==> config.mk <==
export PLATFORM = ihp-sg13g2
export DESIGN_NAME = reverse_sequence
export DESIGN_NICKNAME = d
export VERILOG_FILES = /design/src/rtl/reverse_sequence.sv
export SDC_FILE = /design/constraint.sdc
export NUM_CORES = 1
export LEC_CHECK = 0
export BUFFER_PORTS_ARGS = -buffer_cell sg13g2_buf_2
export CAP_MARGIN = 20
export CORE_ASPECT_RATIO = 0.75
export CORE_MARGIN = 30
export CORE_UTILIZATION = 60
export DETAILED_ROUTE_END_ITERATION = 10
export GPL_TIMING_DRIVEN = 0
export PLACE_DENSITY = 0.82
export SLEW_MARGIN = 15
export SYNTH_ARGS = -nofsm -noshare
export SYNTH_HDL_FRONTEND = slang
export SYNTH_SLANG_ARGS = --single-unit
==> constraint.sdc <==
create_clock -name clock -period 2.5 [get_ports clock]
set_input_delay 0 -clock clock [delete_from_list [all_inputs] [get_ports clock]]
set_output_delay 0 -clock clock [all_outputs]
set_load 0.005 [all_outputs]
==> src/rtl/reverse_sequence.sv <==
// Segment reverser: buffers complement bases until a segment ends, then replays
// them newest-first with a one-cycle turnaround and valid/ready flow control.
module reverse_sequence #(
  parameter int DEPTH = 64,
  parameter int AW    = 6
) (
  input  logic          clock,
  input  logic          reset,
  input  logic          write,
  input  logic [7:0]    in_base,
  input  logic          in_last,
  output logic          in_ready,
  output logic          out_valid,
  output logic [7:0]    out_base,
  output logic          out_last,
  input  logic          out_ready,
  output logic [AW:0]   seg_len,
  output logic          bad_seen
);

  // state   | meaning
  // S_FILL  | accepting bases into the stack
  // S_DRAIN | emitting stored bases newest-first
  typedef enum logic {S_FILL, S_DRAIN} state_t;

  localparam logic [7:0]  LP_BAD_CODE = 8'hF1;
  localparam logic [7:0]  LP_IDLE     = 8'h1F;
  localparam logic [AW:0] LP_FULL     = (AW+1)'(DEPTH - 1);

  state_t        r_state;
  state_t        w_state_next;
  logic [7:0]    r_mem [DEPTH];
  logic [AW:0]   r_count;
  logic [AW-1:0] r_rd_ptr;
  logic          r_out_valid;
  logic          r_out_last;
  logic [7:0]    r_out_base;
  logic [AW:0]   r_seg_len;
  logic          r_bad_seen;
  logic          r_bad_acc;

  logic          w_accept;
  logic          w_seg_end;
  logic          w_xfer;
  logic          w_done;
  logic [AW-1:0] w_wr_ptr;
  logic [AW-1:0] w_rd_next;
  logic          w_in_bad;

  assign w_accept  = write && (r_state == S_FILL);
  assign w_seg_end = w_accept && (in_last || (r_count == LP_FULL));
  assign w_xfer    = r_out_valid && out_ready;
  assign w_done    = w_xfer && r_out_last;
  assign w_wr_ptr  = r_count[AW-1:0];
  assign w_rd_next = r_rd_ptr - 1'b1;
  assign w_in_bad  = (in_base == LP_BAD_CODE);

  always_ff @(posedge clock or posedge reset) begin
    if (reset) r_state <= S_FILL;
    else       r_state <= w_state_next;
  end

  always_comb begin
    w_state_next = r_state;
    case (r_state)
      S_FILL:  if (w_seg_end) w_state_next = S_DRAIN;
      S_DRAIN: if (w_done)    w_state_next = S_FILL;
      default: w_state_next = S_FILL;
    endcase
  end

  // Storage is never cleared; the count alone defines what is valid.
  always_ff @(posedge clock) begin
    if (w_accept) r_mem[w_wr_ptr] <= in_base;
  end

  always_ff @(posedge clock or posedge reset) begin
    if (reset) begin
      r_count     <= '0;
      r_rd_ptr    <= '0;
      r_out_valid <= 1'b0;
      r_out_last  <= 1'b0;
      r_out_base  <= LP_IDLE;
      r_seg_len   <= '0;
      r_bad_seen  <= 1'b0;
      r_bad_acc   <= 1'b0;
    end else begin
      if (w_accept) begin
        r_count <= r_count + 1'b1;
        if (w_seg_end) begin
          // Newest base bypasses the stack so it appears one cycle after its write.
          r_out_valid <= 1'b1;
          r_out_base  <= in_base;
          r_out_last  <= (r_count == '0);
          r_rd_ptr    <= w_wr_ptr;
          r_seg_len   <= r_count + 1'b1;
          r_bad_seen  <= r_bad_acc || w_in_bad;
          r_bad_acc   <= 1'b0;
        end else if (w_in_bad) begin
          r_bad_acc <= 1'b1;
        end
      end
      if (w_xfer) begin
        if (r_out_last) begin
          r_count     <= '0;
          r_out_valid <= 1'b0;
          r_out_last  <= 1'b0;
          r_out_base  <= LP_IDLE;
        end else begin
          r_rd_ptr   <= w_rd_next;
          r_out_base <= r_mem[w_rd_next];
          r_out_last <= (w_rd_next == '0);
        end
      end
    end
  end

  assign in_ready  = (r_state == S_FILL);
  assign out_valid = r_out_valid;
  assign out_base  = r_out_base;
  assign out_last  = r_out_last;
  assign seg_len   = r_seg_len;
  assign bad_seen  = r_bad_seen;

endmodule

; Word level (Yosys, flattened, before mapping)
; Memory sizes are Yosys's and may differ from the RTL's.
; Index checks and enable logic that the tools add are counted.
[op_classes]
add_sub_neg = 2
n_bitwise = 1
eq_ne = 2
n_reduce_logical = 14
muxes = 26
[op_table]
columns = cell, n
row1 = $mux W8, 4
row2 = $mux W6, 4
row3 = $mux W7, 3
row4 = $mux W1, 14
row5 = $eq A8 B8 Y1 const B, 1
row6 = $add A7 B1 Y7 const B, 1
row7 = $eq A7 B6 Y1 const B, 1
row8 = $logic_not A7 Y1, 1
row9 = $logic_not A6 Y1, 1
row10 = $reduce_and A2 Y1, 3
row11 = $reduce_bool A2 Y1, 3
row12 = $sub A6 B1 Y6 const B, 1
row13 = $logic_and A1 B1 Y1, 4
row14 = $logic_or A1 B1 Y1, 2
row15 = $pmux W1 S2, 1
row16 = $not A1 Y1, 1
[totals]
ramBits = 512
n_memories = 1
word_cells = 55
regBits = 33
input_bits = 13
out_inout_bits = 19
[memory_table]
columns = name, words, word_bits, read_ports, rd_ports_with_merged_regs, write_ports, line_no
row1 = r_mem, 64, 8, 1, 0, 1, 32  ; logic [7:0] r_mem [DEPTH];

; Depth between registers and ports, before layout
; Gate-level depths: netlist (run 1).
[logic_depth]
word_depth = 7
mapped_depth = 10
mapped_depth_nobuf = 6

; Worst setup path before layout (run 1)
; Ideal clock, no wire load.
[synth_timing]
path_type = register -> register
start = reg r_rd_ptr[1]
end = reg r_out_base[1] (netlist: out_base[1])
t_required_ps = 2373
path_buffers = 4
path_stages_with_launch = 11
t_arrival_ps = 1220
synth_period_minus_slack_ps = 1347
setup_time_ps = 127
path_slack_ps = 1153
path_cell_list = dfrbpq_1 buf_8 nor4_2 buf_4 xnor2_1 buf_8 buf_8 mux4_1 a21oi_1 o21ai_1 o21ai_1
[synth_between]
elab_chain_len = 4
[synth_lines]
columns = element, line_no
row1 = "start, declared", 34  ; logic [AW-1:0] r_rd_ptr;
row2 = "start signal, assigned", 95  ; r_rd_ptr <= w_wr_ptr;
row3 = "start signal, assigned", 110  ; r_rd_ptr <= w_rd_next;
row4 = $sub A6 B1 Y6, 55  ; assign w_rd_next = r_rd_ptr - 1'b1;
row5 = $mem_v2 Z64 W8, n/a
row6 = $mux W8, 104  ; if (r_out_last) begin
row7 = $mux W8, 103  ; if (w_xfer) begin
row8 = "end signal, assigned", 93  ; r_out_base <= in_base;
row9 = "end signal, assigned", 111  ; r_out_base <= r_mem[w_rd_next];
row10 = "end, declared", 37  ; logic [7:0] r_out_base;
; Every way passes these cells.
; A chain may end at the register's enable or synchronous reset.

; Worst setup path in the final report (run 1)
[layout_timing]
start = reg r_rd_ptr[0]
end = reg r_out_base[5] (netlist: out_base[5])
; The elaborated chain is that of the path after synthesis.

==> flow_summary.ini, run 1 <==
[flow_run]
drv_cap = 0

[synthesis]
synth_area_leaders = dfrbpq_1, mux2_1, mux4_1
seq_area_frac_synth = 0.5583
ys_types = 34
syn_area_sq_mm = 0.04782
yosysWarningCount = 1
synth_seq_cells = 545
synth_common_cells = mux2_1, dfrbpq_1, buf_1
syn_inst = 2001
avgSynthCellArea_sq_um = 23.90
synth_top_area_share = 0.5583
synth-main-ff-cell = dfrbpq_1
yosysTopAreaCell = dfrbpq_1
synth.most_common_cell = mux2_1

[final_layout]
area_delta_synth_final_pct = 20.21
diodes = 0
drive_above_1_share = 0.1038
nNetsFinal = 2786

[clocking]
path_clk_slew_ps = 30
cts_setup_buffers = 0
cts_sinks = 545
htreeDepth = 4
clkLatencyLatePin_ps = 330
cts_tree = built
numCtsBuffers = 86
root_buffer = buf_16
cts.path.max_buffers = 3

[routing]
post-route-drc-count = 0
finalWirelength_microns = 134300
vias_per_cell = 7.018
wl_per_cell_microns = 48.23
drt-initial-drc-count = 1851
vias = 19538
antenna_left = 0
drt_pass1_iterations = 5

[sta]
fmax_mhz = 407.2
finalCritPeriodShare = 0.9824
worst_pin_slew_ps = 680.3
rsz0062_at_grt = false
slew_headroom = 0.7287
min_period_ps = 2456
clock_skew_ps = 9.930
report.final.hold_viol_count = 0
setup_viol = 0
maxSlewViolCount = 0
hold_ws_ps = 63.99
drv_fanout = 1

[setup_path]
startpoint_type = flop
arrival_ps = 2630
critPathCaptureType = flop
critPathRequiredTime_ps = 2670
crit_type = flop to flop
cp_max_fo = 8

[floorplanning]
fp.dieArea_sq_mm = 0.1175
core_sq_mm = 0.07873
die_w_microns = 386.0
start_util = 0.6074
nWellTaps = 0
row_count = 64
boundaryPins = 32
die-height_microns = 304.5

[grt]
grt_max_degree = 17
grt_pass1_wl_microns = 182000
gr-usage-all-layers = 0.1445
antenna_found_initial = 0
grt_pass1_vias = 19329
grt_overflow = 0

[worst_hold_path]
hold_path_class = input pin to flop

[pwr]
finalPower_mw = 29.96
peakVddDrop_mv = 17.14
p_leak_nw = 1776
power.density_mw_per_mm2 = 521.2

[place]
dp_hpwl_microns = 100400
port_buffers = 22
place_congestion = 0.5873

[status]
outcome = finished with violations
violations = fanout limit
timing repair:
action                                 CTS  global route
setup endpoints to repair               11             7
hold buffers                             7             0
gates resized for setup                 38             7
endpoints found under the hold margin   15             0
report_power, final:
part	internal, mW	switching [mW]	total, mW
clock network	5.69	2.77	8.46
logic	3.56	4.29	7.84
registers	13.3	0.396	13.7
total	22.5	7.46	30.0
final timing paths:
path / startpoint / to / slack [ps] / depth (start not counted)
max in group asynchronous: reset / out_base[5] / 1790 / 5
setup / recovery: r_rd_ptr[0] / out_base[5] / 40 / 12
min in group asynchronous: reset / r_rd_ptr[1] / 140 / 3
setup reg to reg: r_rd_ptr[0] / out_base[5] / 40 / 12
hold / removal: in_base[4] / r_mem[11][4] / 60 / 3
hold reg to reg: seg_len[2] / seg_len[2] / 290 / 2
cells by family (layout without fill, tap and decap cells):
logic type	after synthesis	in the layout	share of synthesized area
and+or+nand+nor	304	304	0.05346
muxes	644	644	0.2815
xor gates and xnor gates	15	15	0.004553
AOI/OAI and AO/OA	211	211	0.04769
DFF	545	545	0.5583
other	1	512	0.0001518
buffers and inverters	281	553	0.05433
through the flow:
stage	area, sq um	utilization	setup WS (ps)	TNS, ps	cells
floorplan	51530	-	1153	0	2512
global placement	51730	0.6571	601.4	0	2534
detailed placement	52780	0.6703	-1290	-7659	2678
CTS	57460	0.7298	2.407	0	2784
global route	57490	0.7302	11.20	0	2784
finish	57490	0.7302	44.11	0	2784
state kept, by name, indices dropped and copies added (netlist names):
| register | cells |
|---|---|
| r_rd_ptr | 6 |
| bad_seen | 1 |
| r_bad_acc | 1 |
| out_valid | 1 |
| seg_len | 7 |
| out_base | 8 |
| r_state | 1 |
| r_count | 7 |
| r_mem | 512 |
| out_last | 1 |
critical path: stages, from the launching register on:
cell	delay, ps
dfrbpq_1	180
buf_4	120
buf_8	90
buf_4	170
buf_8	130
buf_2	240
buf_4	220
buf_2	280
a22oi_1	120
a21o_1	170
a221oi_1	250
a22oi_1	120
a221oi_1	190
layout make-up:
class	count	area (sq um)
sequential	545	26700
inverter	39	217.7
multi-input combinational	1174	18530
clock buffer	98	4445
buffer	242	2380
clock inverter	1	5.443
timing repair buffer	173	1493
tie	512	3716
fill	3023	21240
routing by layer:
metal | wire length [microns] | vias up | track usage | share of wire
Metal1 | - | 8737 | - | -
Metal2 | 54260 | 9235 | 0.2914 | 0.40
Metal3 | 64020 | 1330 | 0.2576 | 0.48
Metal4 | 11320 | 236 | 0.01802 | 0.084
Metal5 | 4684 | - | 0.01343 | 0.035
cell usage in the layout (no fill, tap or decap), types with 25 or more instances in the layout:
master and count:
o21ai_1 70, a21oi_1 31, buf_16 98, nand2_1 78, mux2_1 555, a221oi_1 34, nor2_1 104, a22oi_1 51
inv_1 37, buf_2 121, a21o_1 25, nand3_1 27, mux4_1 89, dfrbpq_1 545, buf_1 226, tiehi 512
buf_4 46
No activity file was read; power rests on OpenSTA's default activity.
==> run 2: changes to the inputs <==
--- a/config.mk
+++ b/config.mk
@@ -9,10 +9,10 @@
 export CAP_MARGIN = 20
 export CORE_ASPECT_RATIO = 0.75
 export CORE_MARGIN = 30
-export CORE_UTILIZATION = 60
+export CORE_UTILIZATION = 50
 export DETAILED_ROUTE_END_ITERATION = 10
 export GPL_TIMING_DRIVEN = 0
-export PLACE_DENSITY = 0.82
+export PLACE_DENSITY = 0.7
 export SLEW_MARGIN = 15
 export SYNTH_ARGS = -nofsm -noshare
 export SYNTH_HDL_FRONTEND = slang
==> constraint.sdc (replaced) <==
create_clock -name clock -period 2.9 [get_ports clock]
set_input_delay 0 -clock clock [delete_from_list [all_inputs] [get_ports clock]]
set_output_delay 0 -clock clock [all_outputs]
set_load 0.005 [all_outputs]
==> flow_summary.ini, run 2 (synthesized netlist as in run 1, its figures left out) <==
[routing]
post-route-drc-count = 0
antenna_left = 0
vias = 18758
finalWirelength_microns = 134800
wl_per_cell_microns = 48.40
drt_pass1_iterations = 5
drt-initial-drc-count = 1411
vias_per_cell = 6.738

[worst_hold_path]
hp-start = in_base[5]
hold_path_class = input pin to flop
hold_depth = 4

[pwr]
power.share.switching = 0.2510
p_switching_mw = 6.493
p_int_mw = 19.37
finalPower_mw = 25.87
peakVddDrop_mv = 6.342
pwr-share-comb = 0.262
p_leak_nw = 2726
clockPowerShare = 0.284
power_frac_seq = 0.455
power.density_mw_per_mm2 = 450.8

[floorplanning]
start_util = 0.5068
row_count = 70
fp.dieArea_sq_mm = 0.1367
core_sq_mm = 0.09437
die_w_microns = 417.1
boundaryPins = 32
nWellTaps = 0
die-height_microns = 327.8

[status]
outcome = finished with violations
violations = fanout limit

[sta]
finalCritPeriodShare = 0.9725
worst_slack_ps = 79.65
rsz0062_at_grt = false
fmax_mhz = 354.6
slew_headroom = 0.7025
clock_skew_ps = 10.51
drv_fanout = 1
worst_pin_slew_ps = 746.0
setup_viol = 0
min_period_ps = 2820
report.final.hold_viol_count = 0
maxSlewViolCount = 0

[grt]
gr-usage-all-layers = 0.1261
grt_overflow = 0
grt_pass1_vias = 19264
grt_pass1_wl_microns = 182500
grt_max_degree = 17
antenna_found_initial = 0

[setup_path]
arrival_ps = 3020
startpoint_type = flop
rr_worst_depth = 14
timing.rr.start = r_rd_ptr[0]
critPathCaptureType = flop
crit_type = flop to flop
cp_max_fo = 8
critPathRequiredTime_ps = 3100
critPathLaunch = r_rd_ptr[0]

[final_layout]
final_core_util = 0.6081
layout_common_cells = mux2_1, dfrbpq_1, tiehi
drive_above_1_share = 0.09878
nNetsFinal = 2786
layout_commonest_cell = mux2_1
area_delta_synth_final_pct = 19.99
fin_cells = 2784
diodes = 0
regMostFlops = r_mem
largest_reg_flops = 512

[place]
dp_hpwl_microns = 102800
post-place-cells = 2678
dp_slack_ps = -762.0
port_buffers = 22
place_congestion = 0.6371

[clocking]
htreeDepth = 4
root_buffer = buf_16
clkLatencyLatePin_ps = 330
cts.path.max_buffers = 3
cts_tree = built
cts_sinks = 545
numCtsBuffers = 86
cts_setup_buffers = 0
path_clk_slew_ps = 30

[flow_run]
drv_cap = 0
==> run 2: cell types whose count changed in the layout (fill, tap and decap cells not counted) <==
cell,before,now
nor4_2,2,1
buf_2,121,119
buf_8,15,14
buf_4,46,36
buf_1,226,239
nor4_1,8,9
==> run 2: through the flow <==
stage	TNS (ps)	cell area, sq um	hold WS, ps
2_1_floorplan	0	51530	160.5
3_3_place_gp	0	51730	241.4
3_5_place_dp	-3754	52780	239.4
4_1_cts	0	57370	32.31
5_1_grt	0	57380	37.31
6_report	0	57380	99.11
==> run 2: path summary, 6_finish.rpt <==
check                      slack [ps]           to
min                               100  out_base[5]
max reg2reg                        80  out_base[6]
max in group asynchronous        2200   r_count[1]
min in group asynchronous         200   seg_len[5]
max                                80  out_base[6]
min reg2reg                       280   seg_len[6]
==> run 2: routing by layer <==
layer / vias up / routed length, microns / share of wire / global-route usage
Metal1: 8740 / - / - / -
Metal2: 8997 / 55340 / 0.41 / 0.2490
Metal3: 887 / 67520 / 0.50 / 0.2332
Metal4: 134 / 8571 / 0.064 / 0.01389
Metal5: - / 3316 / 0.025 / 0.009078
==> run 2: timing repair <==
action	in CTS	in global routing
hold buffers	7	0
endpoints found under the setup margin	8	3
endpoints found under the hold margin	13	0
resized for setup	14	5
==> run 2: final cells by class <==
cell class	count	area, sq um
fill	4404	36980
sequential	545	26700
clock inverter	1	5.443
clock buffer	98	4445
buffer	242	2380
tie	512	3716
timing repair buffer	173	1401
inverter	39	217.7
multi-input combinational	1174	18520
==> run 2: power groups by stage <==
stage	Sequential [mW]	Clock, mW	Combinational, mW
2_1_floorplan	11.7	0	4.06
3_3_place_gp	11.8	0	5.95
3_5_place_dp	11.8	0	6.54
4_1_cts	11.8	7.30	6.56
5_1_grt	11.8	7.57	6.94
6_report	11.8	7.34	6.77
==> run 2: worst max-delay path, cell delays in order, from the launching register on <==
cell	delay, ps
dfrbpq_1	170
buf_4	110
buf_8	90
buf_2	230
buf_8	160
buf_4	210
buf_4	190
buf_2	240
buf_4	210
buf_2	260
mux4_1	150
o21ai_1	150
a22oi_1	140
nand4_1	260
nand3_1	80
==> run 3: changes to the inputs <==
--- a/config.mk
+++ b/config.mk
@@ -5,14 +5,17 @@
 export SDC_FILE = /design/constraint.sdc
 export NUM_CORES = 1
 export LEC_CHECK = 0
+export ABC_AREA = 1
 export BUFFER_PORTS_ARGS = -buffer_cell sg13g2_buf_2
 export CAP_MARGIN = 20
+export CELL_PAD_IN_SITES_DETAIL_PLACEMENT = 0
+export CELL_PAD_IN_SITES_GLOBAL_PLACEMENT = 1
 export CORE_ASPECT_RATIO = 0.75
 export CORE_MARGIN = 30
 export CORE_UTILIZATION = 50
 export DETAILED_ROUTE_END_ITERATION = 10
 export GPL_TIMING_DRIVEN = 0
-export PLACE_DENSITY = 0.7
+export PLACE_DENSITY = 0.83
 export SLEW_MARGIN = 15
 export SYNTH_ARGS = -nofsm -noshare
 export SYNTH_HDL_FRONTEND = slang
==> flow_summary.ini, run 3 <==
[sta]
drv_fanout = 1
clock_skew_ps = 6.898
worst_pin_slew_ps = 573.4
rsz0062_at_grt = false
worst_slack_ps = -30.51
finalCritPeriodShare = 1.011
report.final.hold_viol_count = 0
slew_headroom = 0.7713
min_period_ps = 2931
fmax_mhz = 341.2
maxSlewViolCount = 0
setup_viol = 1
tns_ps = -30.51

[synthesis]
synth.most_common_cell = nand2_1
synthMuxAreaShare = 0.0003810
yosysWarningCount = 1
synth_compound_gate_area_share = 0.1477
synth-main-ff-cell = dfrbpq_1
syn_inst = 2886
synth_common_cells = nand2_1, dfrbpq_1, o21ai_1
seq_area_frac_synth = 0.5606
synthSimpleGateAreaFrac = 0.1963
synth_seq_cells = 545
synth_comb_area_leader = simple AND/OR/NAND/NOR gates
avgSynthCellArea_sq_um = 16.50
syn_area_sq_mm = 0.04763
yosysTopAreaCell = dfrbpq_1
synth_top_area_share = 0.5606
ys_types = 32
synth_xor_area_frac = 0.001829
synth_area_leaders = dfrbpq_1, nand2_1, o21ai_1

[floorplanning]
core_sq_mm = 0.09411
start_util = 0.5061
boundaryPins = 32
fp.dieArea_sq_mm = 0.1363
die_w_microns = 416.4
nWellTaps = 0
die-height_microns = 327.3
row_count = 70

[routing]
metal2_length_microns = 62200
wl_metal3_microns = 78630
post-route-drc-count = 0
drt-initial-drc-count = 2181
finalWirelength_microns = 157500
antenna_left = 0
wl_per_cell_microns = 41.96
wl_metal4_microns = 12940
vias_per_cell = 6.558
vias = 24613
drt_pass1_iterations = 5

[final_layout]
regMostFlops = r_mem
stdcell_area_sq_mm = 0.05802
largest_reg_flops = 512
layout_commonest_cell = nand2_1
drive_above_1_share = 0.1100
area_delta_synth_final_pct = 21.82
layout_common_cells = nand2_1, dfrbpq_1, o21ai_1
fillers = 4839
nNetsFinal = 3755
diodes = 0

[clocking]
cts_tree = built
cts_sinks = 545
cts.path.max_buffers = 3
cts_setup_buffers = 0
htreeDepth = 4
clkLatencyLatePin_ps = 340
numCtsBuffers = 86
path_clk_slew_ps = 30
root_buffer = buf_16

[grt]
gr-usage-all-layers = 0.1474
grt_overflow = 0
grt_pass1_vias = 23301
antenna_found_initial = 1
grt_pass1_wl_microns = 213900
grt_max_degree = 17

[place]
port_buffers = 31
place_congestion = 0.5090
place_area_sq_mm = 0.05319
dp_hpwl_microns = 120200

[status]
outcome = finished with violations
violations = fanout limit, setup timing

[setup_path]
critPathCaptureType = flop
timing.rr.start = r_rd_ptr[0]
cp_max_fo = 8
startpoint_type = flop
arrival_ps = 3140
critPathRequiredTime_ps = 3110
reg2reg_slack_ps = -30
crit_type = flop to flop
critPathLaunch = r_rd_ptr[0]
rr_worst_depth = 19
rr_endpoint = out_base[0]
crit_end = out_base[0]

[pwr]
power.density_mw_per_mm2 = 493.0
peakVddDrop_mv = 14.53
p_leak_nw = 2620

[worst_hold_path]
hold_path_class = input pin to async pin

[flow_run]
drv_cap = 0
-- run 3: cell count changes after synthesis, moves of 22 or more --
| cell | delta |
|---|---|
| o21ai_1 | +473 |
| nor2_1 | -32 |
| a22oi_1 | +104 |
| mux4_1 | -89 |
| inv_1 | +27 |
| nand3_1 | +176 |
| buf_4 | +24 |
| a221oi_1 | -33 |
| buf_1 | -22 |
| mux2_1 | -554 |
| nand2_1 | +789 |
| buf_8 | +45 |
-- run 3: worst min path at each step --
stage | endpoint | slack, ps
final | out_valid | 50
after detailed placement | seg_len[2] | 240
after CTS | out_valid | 30
after global placement | out_base[7] | 230
after global routing | out_valid | 30
after floorplan | out_base[1] | 140
-- run 3: stage by stage --
step                      total power, mW  hold slack (ps)  utilization  cells  setup slack, ps
after detailed placement            20.74            240.2       0.5651   3644            -1334
after floorplan                     16.38            136.7            -   3397             1551
final                               28.61            46.36       0.6165   3753           -30.51
after global placement              19.85            228.8       0.5485   3428            707.7
after CTS                           28.08            28.38       0.6154   3753            1.860
after global routing                29.15            28.47       0.6165   3753            6.625
-- run 3: where the power goes --
part	total [mW]	internal, mW	switching, mW
sequential	12.2	11.8	0.411
combinational	9.03	2.81	6.22
clock	7.36	4.90	2.46
-- run 3: logic make-up after synthesis --
kind of cell           count (synthesis)
AND/OR/NAND/NOR                     1212
AO/OA/AOI/OAI                        742
flip-flops                           545
buffers and inverters                379
XOR/XNOR                               6
multiplexers                           1
other                                  1
-- run 3: per-layer routing --
metal,global-route usage,up-vias,part of all wire
Metal1,-,11305,-
Metal2,0.2965,11728,0.39
Metal3,0.2730,1404,0.50
Metal4,0.01280,176,0.082
Metal5,0.008367,-,0.024
-- run 3: critical path, stage by stage, from the launching register on --
cell and delay, ps:
dfrbpq_1 200, buf_8 100, buf_8 70, buf_1 160, nor2_2 100, buf_8 100
buf_8 80, buf_4 170, buf_8 120, buf_4 180, buf_8 130, buf_4 180
buf_8 120, buf_4 190, a22oi_1 110, nand3_1 60, nand3_1 200, nand3_1 220
a21o_1 220, nand3_1 80
-- run 3: layout make-up --
| cell class | count | area [sq um] | area share |
|---|---|---|---|
| clock buffers | 98 | 4445 | 0.07661 |
| clock inverters | 1 | 5.443 | 0.00009381 |
| plain buffers | 302 | 3939 | 0.06789 |
| inverters | 77 | 499.0 | 0.008599 |
| multi-input cells | 1961 | 16500 | 0.2843 |
| flip-flops and latches | 545 | 26700 | 0.4601 |
| tie cells | 512 | 3716 | 0.06404 |
| repair buffers | 257 | 2221 | 0.03828 |
-- run 3: what timing repair did --
action / 4_1_cts / 5_1_grt
gates resized for setup: 44 / 25
pin swaps: 1 / 5
hold buffers: 10 / 0
setup endpoints to repair: 11 / 6
gates cloned: 0 / 0
hold endpoints to repair: 28 / 0
